[src/rtl/i2c_channel_pkg.sv]
// Shared types and default constants for the NM-master / NS-slave I2C channel.
package i2c_channel_pkg;

  // Bus monitor state: IDLE between STOP (or timeout) and START, BUSY otherwise.
  typedef enum logic {
    IDLE = 1'b0,
    BUSY = 1'b1
  } state_e;

  // Default glitch-filter stability length in clk cycles (0 bypasses the filter).
  localparam int DEF_FILT_CYC    = 3;
  // Default number of SCL-low cycles in BUSY before the bus is declared stuck.
  localparam int DEF_TIMEOUT_CYC = 1000;

endpackage

[src/rtl/i2c_line_filter.sv]
// Two-flop synchroniser followed by a stability filter for one I2C line.
// The filtered output only follows the synchronised input after it has
// differed from the current filtered value for FILT_CYC consecutive cycles.
// Everything resets to 1, the idle level of an open-drain line.
module i2c_line_filter #(
  parameter int FILT_CYC = 3
) (
  input  logic clk,
  input  logic rstn,
  input  logic din,
  output logic dout
);

  logic sync1;
  logic sync2;

  // Two-stage synchroniser for the asynchronous bus level.
  always_ff @(posedge clk or negedge rstn) begin
    if (!rstn) begin
      sync1 <= 1'b1;
      sync2 <= 1'b1;
    end else begin
      sync1 <= din;
      sync2 <= sync1;
    end
  end

  if (FILT_CYC == 0) begin : g_bypass
    assign dout = sync2;
  end else begin : g_filter
    localparam int CW = $clog2(FILT_CYC + 1);
    localparam logic [CW-1:0] CNT_LAST = CW'(FILT_CYC - 1);

    logic [CW-1:0] cnt;
    logic          filt;

    // Count consecutive mismatch cycles; any matching cycle restarts the count.
    always_ff @(posedge clk or negedge rstn) begin
      if (!rstn) begin
        cnt  <= '0;
        filt <= 1'b1;
      end else if (sync2 != filt) begin
        if (cnt == CNT_LAST) begin
          filt <= sync2;
          cnt  <= '0;
        end else begin
          cnt <= cnt + 1'b1;
        end
      end else begin
        cnt <= '0;
      end
    end

    assign dout = filt;
  end

endmodule

[src/rtl/i2c_channel_nm_ms.sv]
// I2C channel for NM masters and NS slaves.
// Wired-AND resolution of all open-drain drives plus a clocked bus monitor
// (START/STOP detection, bus-busy, per-master arbitration loss, optional
// SCL-stuck-low timeout enabled by the I2C_CHAN_TIMEOUT_EN macro).
// mon_state exposes the monitor FSM state for debug and checkers.
module i2c_channel_nm_ms
  import i2c_channel_pkg::*;
#(
  parameter int NM          = 2,
  parameter int NS          = 4,
  parameter int FILT_CYC    = DEF_FILT_CYC,
  parameter int TIMEOUT_CYC = DEF_TIMEOUT_CYC
) (
  input  logic          clk,
  input  logic          rstn,
  input  logic [NM-1:0] m_scl_oe,
  input  logic [NM-1:0] m_sda_oe,
  input  logic [NS-1:0] s_scl_oe,
  input  logic [NS-1:0] s_sda_oe,
  output logic          scl,
  output logic          sda,
  output logic          bus_busy,
  output logic          start_det,
  output logic          stop_det,
  output logic [NM-1:0] arb_lost,
  output logic          timeout,
  output state_e        mon_state
);

  logic          scl_f;
  logic          sda_f;
  logic          scl_p;
  logic          sda_p;
  logic          start_cond;
  logic          stop_cond;
  logic          scl_rise;
  logic          tmo_cond;
  logic [NM-1:0] arb_cond;
  logic [NM-1:0] active;
  state_e        state_q;
  state_e        state_d;

  // Any agent pulling low wins; the implicit pull-up gives 1 otherwise.
  assign scl = ~(|m_scl_oe | |s_scl_oe);
  assign sda = ~(|m_sda_oe | |s_sda_oe);

  i2c_line_filter #(.FILT_CYC(FILT_CYC)) u_scl_filter (
    .clk  (clk),
    .rstn (rstn),
    .din  (scl),
    .dout (scl_f)
  );

  i2c_line_filter #(.FILT_CYC(FILT_CYC)) u_sda_filter (
    .clk  (clk),
    .rstn (rstn),
    .din  (sda),
    .dout (sda_f)
  );

  // Previous filtered levels for edge detection.
  always_ff @(posedge clk or negedge rstn) begin
    if (!rstn) begin
      scl_p <= 1'b1;
      sda_p <= 1'b1;
    end else begin
      scl_p <= scl_f;
      sda_p <= sda_f;
    end
  end

  // SCL must be high in both cycles, so a cycle where SCL and SDA move
  // together is neither START nor STOP.
  assign start_cond = scl_f & scl_p &  sda_p & ~sda_f;
  assign stop_cond  = scl_f & scl_p & ~sda_p &  sda_f;
  assign scl_rise   = scl_f & ~scl_p;

  // An active master that released SDA but sees it low at SCL rise has lost.
  assign arb_cond = {NM{scl_rise & ~sda_p}} & active & ~m_sda_oe;

`ifdef I2C_CHAN_TIMEOUT_EN
  localparam int TW = (TIMEOUT_CYC > 1) ? $clog2(TIMEOUT_CYC) : 1;
  localparam logic [TW-1:0] T_LAST = TW'(TIMEOUT_CYC - 1);

  logic [TW-1:0] tcnt;

  assign tmo_cond = (state_q == BUSY) && !scl_f && (tcnt == T_LAST);

  // Count SCL-low cycles while BUSY; saturate at the trip value.
  always_ff @(posedge clk or negedge rstn) begin
    if (!rstn) begin
      tcnt <= '0;
    end else if ((state_q != BUSY) || scl_f) begin
      tcnt <= '0;
    end else if (tcnt != T_LAST) begin
      tcnt <= tcnt + 1'b1;
    end
  end
`else
  // Timeout disabled: the comparison is constant false, TIMEOUT_CYC has no effect.
  assign tmo_cond = (TIMEOUT_CYC < 0);
`endif

  // Monitor FSM state register.
  always_ff @(posedge clk or negedge rstn) begin
    if (!rstn) begin
      state_q <= IDLE;
    end else begin
      state_q <= state_d;
    end
  end

  // Monitor FSM next state: START opens a transfer, STOP or timeout closes it.
  always_comb begin
    state_d = state_q;
    case (state_q)
      IDLE:    if (start_cond) state_d = BUSY;
      BUSY:    if (stop_cond || tmo_cond) state_d = IDLE;
      default: state_d = IDLE;
    endcase
  end

  assign mon_state = state_q;

  // Track which masters are clocking the current transfer; clears take priority.
  always_ff @(posedge clk or negedge rstn) begin
    if (!rstn) begin
      active <= '0;
    end else begin
      active <= (active | ({NM{state_q == BUSY}} & m_scl_oe))
                & ~arb_cond & ~{NM{stop_cond | tmo_cond}};
    end
  end

  // Registered monitor outputs.
  always_ff @(posedge clk or negedge rstn) begin
    if (!rstn) begin
      bus_busy  <= 1'b0;
      start_det <= 1'b0;
      stop_det  <= 1'b0;
      arb_lost  <= '0;
      timeout   <= 1'b0;
    end else begin
      bus_busy  <= (state_q == BUSY);
      start_det <= start_cond;
      stop_det  <= stop_cond;
      arb_lost  <= arb_cond;
      timeout   <= tmo_cond;
    end
  end

endmodule

[config.mk]
export PLATFORM = ihp-sg13g2
export DESIGN_NAME = i2c_channel_nm_ms
export DESIGN_NICKNAME = d
export VERILOG_FILES = /design/src/rtl/i2c_channel_pkg.sv /design/src/rtl/i2c_line_filter.sv /design/src/rtl/i2c_channel_nm_ms.sv
export SDC_FILE = /design/constraint.sdc
export NUM_CORES = 1
export LEC_CHECK = 0
export BUFFER_PORTS_ARGS = -buffer_cell sg13g2_buf_2
export CAP_MARGIN = 25
export CORE_MARGIN = 25
export CORE_UTILIZATION = 35
export CTS_CLUSTER_DIAMETER = 50
export CTS_CLUSTER_SIZE = 5
export DETAILED_ROUTE_END_ITERATION = 6
export GPL_ROUTABILITY_DRIVEN = 0
export SLEW_MARGIN = 15
export SYNTH_ARGS = -nofsm -noshare
export SYNTH_HDL_FRONTEND = slang
export SYNTH_SLANG_ARGS = --single-unit
[constraint.sdc]
create_clock -name clk -period 0.85 [get_ports clk]
set_input_delay 0.0425 -clock clk [delete_from_list [all_inputs] [get_ports clk]]
set_output_delay 0.0425 -clock clk [all_outputs]
set_load 0.1 [all_outputs]
Word level (Yosys, flattened, before mapping)
Index checks and enable logic that the tools add are counted.
{"block": "classes", "n_eq_ne": 4, "n_addsub": 2, "mux": 7, "bitwise": 24, "reduce_logical": 6}
{"operator": "AND 2 bit", "n": 5}
{"operator": "2-to-1 mux 2 bit", "n": 4}
{"operator": "OR reduction 4 bit", "n": 2}
{"operator": "AND 1 bit", "n": 7}
{"operator": "NOT 1 bit", "n": 6}
{"operator": "NOT 2 bit", "n": 3}
{"operator": "adder 2 x 1 -> 2 bit, second input constant", "n": 2}
{"operator": "== test 2 bit, second input constant", "n": 2}
{"operator": "AND reduction 2 bit", "n": 2}
{"operator": "OR reduction 2 bit", "n": 2}
{"operator": "2-to-1 mux 1 bit", "n": 2}
{"operator": "inequality test 1 bit", "n": 2}
{"operator": "OR 1 bit", "n": 2}
{"operator": "OR 2 bit", "n": 1}
{"operator": "case mux 1 bit (2 select lines)", "n": 1}
{"block": "word_totals", "output_inout_bits": 9, "input_bits": 14, "wordCells": 59, "ff_bits": 20}

Depth between registers and ports, before layout
Gate-level depths: netlist of run 1.
{"block": "depth", "word_depth": 8, "depth_mapped": 4, "ltp_nobuf": 4}

By module
A second synthesis of run 1 with hierarchy kept.
{"block": "unflattened", "hier_cells": 58, "hier_area_um2": 1368.1}
{"mod": "i2c_channel_nm_ms", "area_per_inst_um2": 718.5, "cells_per_inst": 32, "instances": 1}
{"mod": "i2c_line_filter", "area_per_inst_um2": 324.8, "cells_per_inst": 13, "instances": 2}

Least setup slack after synthesis of run 1
No wires, ideal clock.
{"block": "synth_timing", "path_type": "reg2reg", "startpoint": "register state_q, in the netlist mon_state", "endpoint": "register state_q, in the netlist mon_state", "path_stages_with_launch": 2, "arrival_ns": 0.703, "setup_ns": 0.123, "synth_period_minus_slack_ns": 0.826, "path_slack_ns": 0.024, "n_path_buf": 0, "path_cell_list": "dfrbpq_1 mux2_1"}
{"block": "synth_between", "elab_chain_len": 2}
{"item": "start, declared", "line_no": "i2c_channel_nm_ms.sv:40", "source": "state_e state_q;"}
{"item": "start signal, assigned", "line_no": "i2c_channel_nm_ms.sv:109", "source": "state_q <= state_d;"}
{"item": "NOT 1 bit", "line_no": "i2c_channel_nm_ms.sv:116", "source": "case (state_q)"}
{"item": "case mux 1 bit (2 select lines) *", "line_no": "i2c_channel_nm_ms.sv:116"}
{"item": "named net state_d", "line_no": "i2c_channel_nm_ms.sv:41", "source": "state_e state_d;"}
The timed path passes the listed nets; every way through them passes the cells marked *.
A chain may end at the register's enable or synchronous reset.

Final worst setup path of run 1
{"block": "layout_timing", "startpoint": "register state_q, in the netlist mon_state", "endpoint": "output mon_state"}
{"item": "end, declared", "line_no": "i2c_channel_nm_ms.sv:27", "source": "output state_e mon_state"}
No word-level cell between the ends.

==> metrics.csv, run 1 <==
metric,value,unit
fin_worst_skew,0.00411,ns
whs,0.0372,ns
fin_setup_tns,0,ns
area_delta_synth_final,20.5,%
wl_per_cell,26.5,um
grt.metal2_usage,6.83,%
drv_fanout,0,
crit_required,0.81,ns
drv_slew,0,
cap_violations,0,
cts_tree,built,
finalCriticalPeriod,0.725,ns
final-seq-area,980,um2
vias,488,
timing.final.ws_setup,0.125,ns
wl,2.28,mm
clk_latency,0.18,ns
total_power,1.73,mW
cts_root_buf,buf_2,
endpoint_kind,output port,
setup_viol,0,
hold_viol_final,0,
ctsResizeCount,0,
htreeDepth,2,
syn_area,1360,um2
use_metal3,4.24,%
critical_path_arrival,0.68,ns
synthDistinctLibCells,19,
synthCells,57,
nWellTaps,0,
rsz0062_at_grt,no,
drive_above_1_share,38.4,%
peakVddDrop,4840,uV
drtIter0Drc,19,
ys_ff_latch,20,
relSlewSlack,91.4,%
grt-busiest-layer,Metal2,
final_cell_mix,"27 x buf_2, 20 x dfrbpq_1, 6 x inv_1, 6 x nor3_1",
min_path_type,in2reg,
ant_nets,0,
clockBufferDepth,2,
ios,23,
p_leak,138,nW
die_w,112,um
drcViolationCount,0,
run_status,"complete, no violations",
dieArea,12600,um2
synth_fp_nets,71,
core_area,3720,um2
start_util,36.5,%
fmax,1.38,GHz
fillCellCount,222,
firstDrtPassIters,4,
postCtsSetupBuffers,0,
clock-sinks,20,
startpoint_type,flip-flop,
crit_fanout,5,
placementRows,16,
power.density,1060,nW/um2
finalNetCount,102,
path_cells,buf_2,
crit_family,flip-flops,
fin_crit_sh,85.3,%
cp_slowest_cell,dfrbpq_1,
die_height,112,um
ys_warn_count,1,
grt_pass1_wl,3.49,mm
dp_slack,0.134,ns
grt_antenna_before_repair,0,
multi_input_area,316,um2
critical_path_buf_inv_count,1,
max_slew.worst_pin.slew,0.215,ns
synth.avg_cell_area,23.8,um2
placement.io_buffers,21,
grt_max_degree,9,
num_antenna_cells,0,
final_common_cell,buf_2,
path_clk_slew,0.06,ns
grt_usage,2.69,%
crit_start,mon_state,
r2r-start,u_scl_filter.dout,
min_from,s_scl_oe[2],
avgViaCountPerCell,5.67,
hpwl,1.74,mm
overflow,0,
critical_path_class,reg2out,
worst_path_largest_cell_delay,0.25,ns
grt_pass1_vias,545,
metal4_usage,0,%
cts_buffers,5,
yosysSeqAreaShare,72.2,%
postCtsHoldBufs,2,
==> final timing paths <==
path	end	slack [ns]	depth (start not counted)
hold / removal	u_scl_filter.sync1	0.04	3
setup / recovery	mon_state	0.13	1
setup reg to reg	active[0]	0.13	4
max in group asynchronous	u_scl_filter.g_filter.cnt[1]	0.51	2
min in group asynchronous	stop_det	0.08	1
hold reg to reg	u_sda_filter.sync2	0.20	0
==> where the power goes <==
group	internal, mW	switching, mW	total, mW
Combinational	0.0470	0.0769	0.124
Sequential	1.29	0.0246	1.31
Clock	0.117	0.179	0.296
Total	1.45	0.281	1.73
==> flip-flops by register name (all words and copies together), names as in the netlist, 2 cells and up <==
name and flops:
arb_lost 2, active 2, u_sda_filter.g_filter.cnt 2, u_scl_filter.g_filter.cnt 2
==> synth_stat cells <==
| master | n | area [um2] |
|---|---|---|
| a21oi_1 | 2 | 18.1 |
| nor4_2 | 1 | 21.8 |
| tielo | 1 | 7.26 |
| or3_1 | 1 | 12.7 |
| buf_1 | 1 | 7.26 |
| nor3_2 | 2 | 32.7 |
| inv_2 | 2 | 14.5 |
| dfrbpq_1 | 20 | 980 |
| nand2b_1 | 1 | 9.07 |
| mux2_2 | 1 | 20.0 |
| nor2_1 | 2 | 14.5 |
| mux2_1 | 2 | 36.3 |
| nor3_1 | 6 | 54.4 |
| nand2_1 | 2 | 14.5 |
| nor2b_1 | 2 | 18.1 |
| inv_1 | 6 | 32.7 |
| nor4_1 | 2 | 21.8 |
| nand3b_1 | 1 | 12.7 |
| xnor2_1 | 2 | 29.0 |
==> through the flow <==
stage / utilization, % / cells / cell area, um2
after global placement: 41.9 / 79 / 1560
final: 44.0 / 86 / 1630
after global routing: 44.0 / 86 / 1630
after CTS: 44.0 / 86 / 1630
after floorplan: - / 57 / 1360
after detailed placement: 41.9 / 79 / 1560
==> per-layer routing <==
layer   vias up  wire [um]
Metal5        -          0
Metal1      260          -
Metal4        0         26
Metal2      216       1250
Metal3       12        996
==> cell families after synthesis <==
kind of cell	synth area share, %
buffers and inverters	4.01
xor gates and xnor gates	2.14
other	0.535
and+or+nand+nor	15.6
AOI/OAI and AO/OA	1.34
DFF	72.2
muxes	4.14
==> final cells by class <==
cell class / instances / area share, %
clock buffers: 5 / 2.77
tie cells: 1 / 0.444
inverters: 8 / 2.89
flip-flops and latches: 20 / 59.9
repair buffers: 25 / 14.7
multi-input cells: 27 / 19.3
Power figures use the tool's default switching activity.
==> run 2, diff against run 1 <==
--- a/config.mk
+++ b/config.mk
@@ -10,10 +10,11 @@
 export CORE_MARGIN = 25
 export CORE_UTILIZATION = 35
 export CTS_CLUSTER_DIAMETER = 50
-export CTS_CLUSTER_SIZE = 5
 export DETAILED_ROUTE_END_ITERATION = 6
 export GPL_ROUTABILITY_DRIVEN = 0
+export RECOVER_POWER = 100
 export SLEW_MARGIN = 15
 export SYNTH_ARGS = -nofsm -noshare
 export SYNTH_HDL_FRONTEND = slang
+export SYNTH_HIERARCHICAL = 1
 export SYNTH_SLANG_ARGS = --single-unit
==> metrics.csv, run 2 <==
metric,value,unit
ctsResizeCount,0,
area_delta_synth_final,18.6,%
avgViaCountPerCell,5.09,
placementRows,16,
startpoint_type,flip-flop,
r2r-end,active[1],
max_slew.worst_pin.slew,0.418,ns
cts_buffers,5,
use_metal3,5.49,%
ios,23,
rrSetupSlack,0.07,ns
final_common_cell,buf_2,
dieArea,12700,um2
path_clk_slew,0.05,ns
final-seq-area,980,um2
wl,2.16,mm
die_w,113,um
ys.flop_type,dfrbpq_1,
ys_top_cells_by_count,"20 x dfrbpq_1, 11 x inv_1, 8 x nor3_1, 3 x mux2_1",
fillCellCount,236,
p_leak,139,nW
yosysMostFrequentCell,dfrbpq_1,
postPlaceCellArea,1580,um2
grt_usage,2.75,%
placement.io_buffers,21,
crit_required,0.91,ns
synth.avg_cell_area,23.6,um2
cp_slowest_cell,dfrbpq_1,
ys_ff_latch,20,
synth_top_area_cell,dfrbpq_1,
grt-busiest-layer,Metal3,
fin_worst_skew,0.00172,ns
grt.metal2_usage,5.46,%
num_antenna_cells,0,
syn_area,1370,um2
drive_above_1_share,28.7,%
ant_nets,0,
critical_path_class,reg2reg,
hpwl,1.78,mm
final_area,1620,um2
critical_path_buf_inv_count,1,
peakVddDrop,5100,uV
drtIter0Drc,30,
grt_antenna_before_repair,0,
clock-sinks,20,
postCtsSetupBuffers,0,
fin_crit_sh,91.3,%
relSlewSlack,83.3,%
cts_tree,built,
synthDistinctLibCells,15,
clockBufferDepth,2,
worst-r2r-cell-count,4,
dp_slack,0.113,ns
path_cells,inv_1 -> nand3_1 -> nor3_1 -> nor3_1,
start_util,36.5,%
clk_latency,0.18,ns
run_status,"complete, no violations",
crit_top_cell,nor3_1,
setup_viol,0,
drv_fanout,0,
min_path_type,in2reg,
synth_fp_nets,72,
power.density,1060,nW/um2
cp-endpoint,active[1],
critical_path_arrival,0.84,ns
r2r-start,u_scl_filter/dout,
timing.final.ws_setup,0.0740,ns
rsz0062_at_grt,no,
cp.depth,4,
crit_family,simple AND/OR/NAND/NOR gates,
crit_fanout,3,
synth_area_leaders,"dfrbpq_1 72%, nor3_1 5.3%, inv_1 4.4%, mux2_1 4.0%, nor3_2 2.4%",
fmax,1.29,GHz
worst_path_largest_cell_delay,0.20,ns
postCtsHoldBufs,1,
ys_warn_count,5,
htreeDepth,2,
yosysSeqAreaShare,71.6,%
multi_input_area,288,um2
wl_per_cell,24.8,um
grt_max_degree,9,
die_height,113,um
drv_slew,0,
overflow,0,
hold_viol_final,0,
drcViolationCount,0,
final_cell_mix,"22 x buf_2, 20 x dfrbpq_1, 11 x inv_1",
metal4_usage,0,%
endpoint_kind,flip-flop,
cts_root_buf,buf_2,
whs,0.0365,ns
finalCriticalPeriod,0.776,ns
crit_start,u_scl_filter/dout,
cap_violations,0,
vias,443,
grt_pass1_wl,3.50,mm
grt_pass1_vias,537,
nWellTaps,0,
core_area,3740,um2
synth_top_area_share,71.6,%
finalNetCount,103,
synthCells,58,
firstDrtPassIters,4,
run 2: worst register-to-register path, stage delays in order (launching register included):
cell and delay, ns:
dfrbpq_1 0.20, inv_1 0.09, nand3_1 0.15, nor3_1 0.15, nor3_1 0.07
run 2: cell families (layout without fill, tap and decap cells):
logic type	after synthesis	count (layout)	synth area share [%]
flops	20	20	71.6
simple gates	17	17	14.7
buf+inv	13	42	5.70
mux	3	3	3.98
compound gates	2	2	1.33
xor+xnor	2	2	2.12
other cells	1	1	0.531
run 2: cell type report:
cell class	instances	area share [%]
clock buffers	5	2.80
repair buffers	25	14.2
inverters	12	4.36
tie cells	1	0.447
multi-input cells	24	17.8
flip-flops and latches	20	60.4
run 2: metal layers:
layer,vias to the layer above,routed length [um]
Metal1,261,-
Metal4,0,13
Metal5,-,0
Metal2,178,898
Metal3,4,1240
run 2: how the worst min path moves through the flow:
| stage | slack, ns | endpoint | cells after the start | startpoint |
|---|---|---|---|---|
| 2_1_floorplan | 0.10 | arb_lost[1] | 1 | m_sda_oe[1] |
| 3_3_place_gp | 0.18 | u_sda_filter/sync2 | 0 | u_sda_filter/sync1 |
| 3_5_place_dp | 0.18 | u_sda_filter/sync2 | 0 | u_sda_filter/sync1 |
| 4_1_cts | 0.0004 | arb_lost[1] | 2 | m_sda_oe[1] |
| 5_1_grt | 0.04 | u_scl_filter/sync1 | 3 | s_scl_oe[2] |
| 6_report | 0.04 | u_scl_filter/sync1 | 3 | s_scl_oe[2] |
run 2: power by group:
group | switching [mW] | internal [mW]
sequential | 0.0197 | 1.29
combinational | 0.0768 | 0.0444
clock | 0.172 | 0.117
run 2: through the flow:
step                      utilization, %  power [mW]  cells  setup TNS (ns)
after detailed placement            42.3        1.45     80               0
after global routing                43.3        1.78     87               0
after floorplan                        -        1.40     58          -0.261
after CTS                           43.9        1.73     86               0
final                               43.3        1.72     87               0
after global placement              42.3        1.45     80               0
==> run 3, diff against run 2 <==
==> constraint.sdc (replaced) <==
create_clock -name clk -period 0.8 [get_ports clk]
set_input_delay 0.04 -clock clk [delete_from_list [all_inputs] [get_ports clk]]
set_output_delay 0.04 -clock clk [all_outputs]
set_load 0.1 [all_outputs]
==> metrics.csv, run 3 (synthesized netlist as in run 2, its figures left out) <==
metric,value,unit
run_status,"complete, no violations",
wl_per_cell,25.3,um
netSwitchingFraction,16.1,%
placement.io_buffers,21,
metal3_length,1.30,mm
power_switching,0.304,mW
overflow,0,
power.density,1130,nW/um2
hpwl,1.82,mm
dp_cells,80,
clkPwrFrac,19.3,%
cp.depth,4,
dp_slack,0.0733,ns
ant_nets,0,
critical_path_arrival,0.67,ns
startpoint_type,primary input,
total_power,1.89,mW
postCtsSetupBuffers,0,
fin_crit_sh,89.3,%
crit_fanout,2,
die_height,113,um
peakVddDrop,6570,uV
area_delta_synth_final,21.9,%
dieArea,12700,um2
p_comb_share,6.9,%
drive_above_1_share,36.7,%
dr_wl_metal4,18,um
max_slew.worst_pin.slew,0.219,ns
wl,2.28,mm
num_antenna_cells,0,
placementRows,16,
path_clk_slew,0.06,ns
grt_antenna_before_repair,0,
avgViaCountPerCell,5.29,
cts_buffers,5,
cts_root_buf,buf_2,
cap_violations,0,
critical_path_buf_inv_count,2,
htreeDepth,2,
finalNetCount,103,
worst_path_largest_cell_delay,0.26,ns
endpoint_kind,output port,
crit_family,buffers and inverters,
min_path_type,in2reg,
finalCriticalPeriod,0.714,ns
worst-r2r-cell-count,4,
grt_max_degree,9,
die_w,113,um
relSlewSlack,91.2,%
clockBufferDepth,2,
whs,0.0435,ns
rsz0062_at_grt,yes,
seqPwrFrac,73.8,%
multi_input_area,303,um2
drcViolationCount,0,
p_int,1.58,mW
fin_worst_skew,0.00708,ns
grt_usage,2.76,%
fmax,1.40,GHz
fillCellCount,227,
cp_slowest_cell,buf_2,
wl_metal2,961,um
final-seq-area,982,um2
clk_latency,0.18,ns
p_leak,137,nW
crit_required,0.76,ns
firstDrtPassIters,3,
final_cells,90,
path_cells,buf_2 -> or4_1 -> nor3_1 -> buf_2,
drv_fanout,0,
vias,476,
fin_setup_tns,0,ns
hold_viol_final,0,
cts_tree,built,
ios,23,
final_common_cell,buf_2,
grt_pass1_wl,3.50,mm
final_cell_mix,"25 x buf_2, 19 x dfrbpq_1, 10 x inv_1",
nWellTaps,0,
hold_depth,3,
drtIter0Drc,42,
grt_pass1_vias,550,
timing.final.ws_setup,0.0858,ns
drv_slew,0,
setup_viol,0,
core_area,3740,um2
crit_top_cell,buf_2,
critical_path_class,in2out,
clock-sinks,20,
start_util,36.5,%
## run 3: worst reg2reg max path: stages, from the launching register on
cell and delay (ns):
dfrbpq_2 0.21, inv_2 0.05, nand3_1 0.15, nor3_2 0.14, nor3_1 0.06
## run 3: metrics by stage
stage	cell area [um2]	util (%)
finish	1670	44.5
detailed placement	1590	42.3
global route	1670	44.5
CTS	1690	45.0
floorplan	1380	-
global placement	1590	42.3
## run 3: area by class of cell
cell class	instances	share of cell area [%]
timing repair buffer	25	14.1
sequential	20	58.9
inverter	12	4.35
tie	1	0.435
multi-input combinational	24	18.2
clock buffer	8	4.03
## run 3: path summary, 6_finish.rpt
check	from	to	slack, ns
max reg2reg	u_scl_filter/dout	active[1]	0.09
max	s_scl_oe[3]	scl	0.09
max in group asynchronous	rstn	u_scl_filter/sync2	0.38
min in group asynchronous	rstn	active[1]	0.13
min	s_scl_oe[2]	u_scl_filter/sync1	0.04
min reg2reg	u_sda_filter/sync1	u_sda_filter/sync2	0.19
## run 3: power by group through the flow
stage / combinational (mW) / clock [mW] / sequential [mW]
floorplan: 0.0581 / 0 / 1.43
global placement: 0.126 / 0 / 1.42
detailed placement: 0.128 / 0 / 1.42
CTS: 0.135 / 0.377 / 1.39
global route: 0.146 / 0.410 / 1.40
finish: 0.130 / 0.365 / 1.39
## run 3: metal layers
layer	up-vias	GRT usage (%)	share of wire (%)
Metal2	207	5.20	42
Metal5	-	0	0
Metal4	0	0	0.79
Metal1	265	-	-
Metal3	4	5.72	57
## run 3: timing repair
action | CTS | global route
hold endpoints to repair | 2 | 0
gates resized for setup | 0 | 2
endpoints found under the setup margin | 0 | 2
hold buffers | 2 | 0
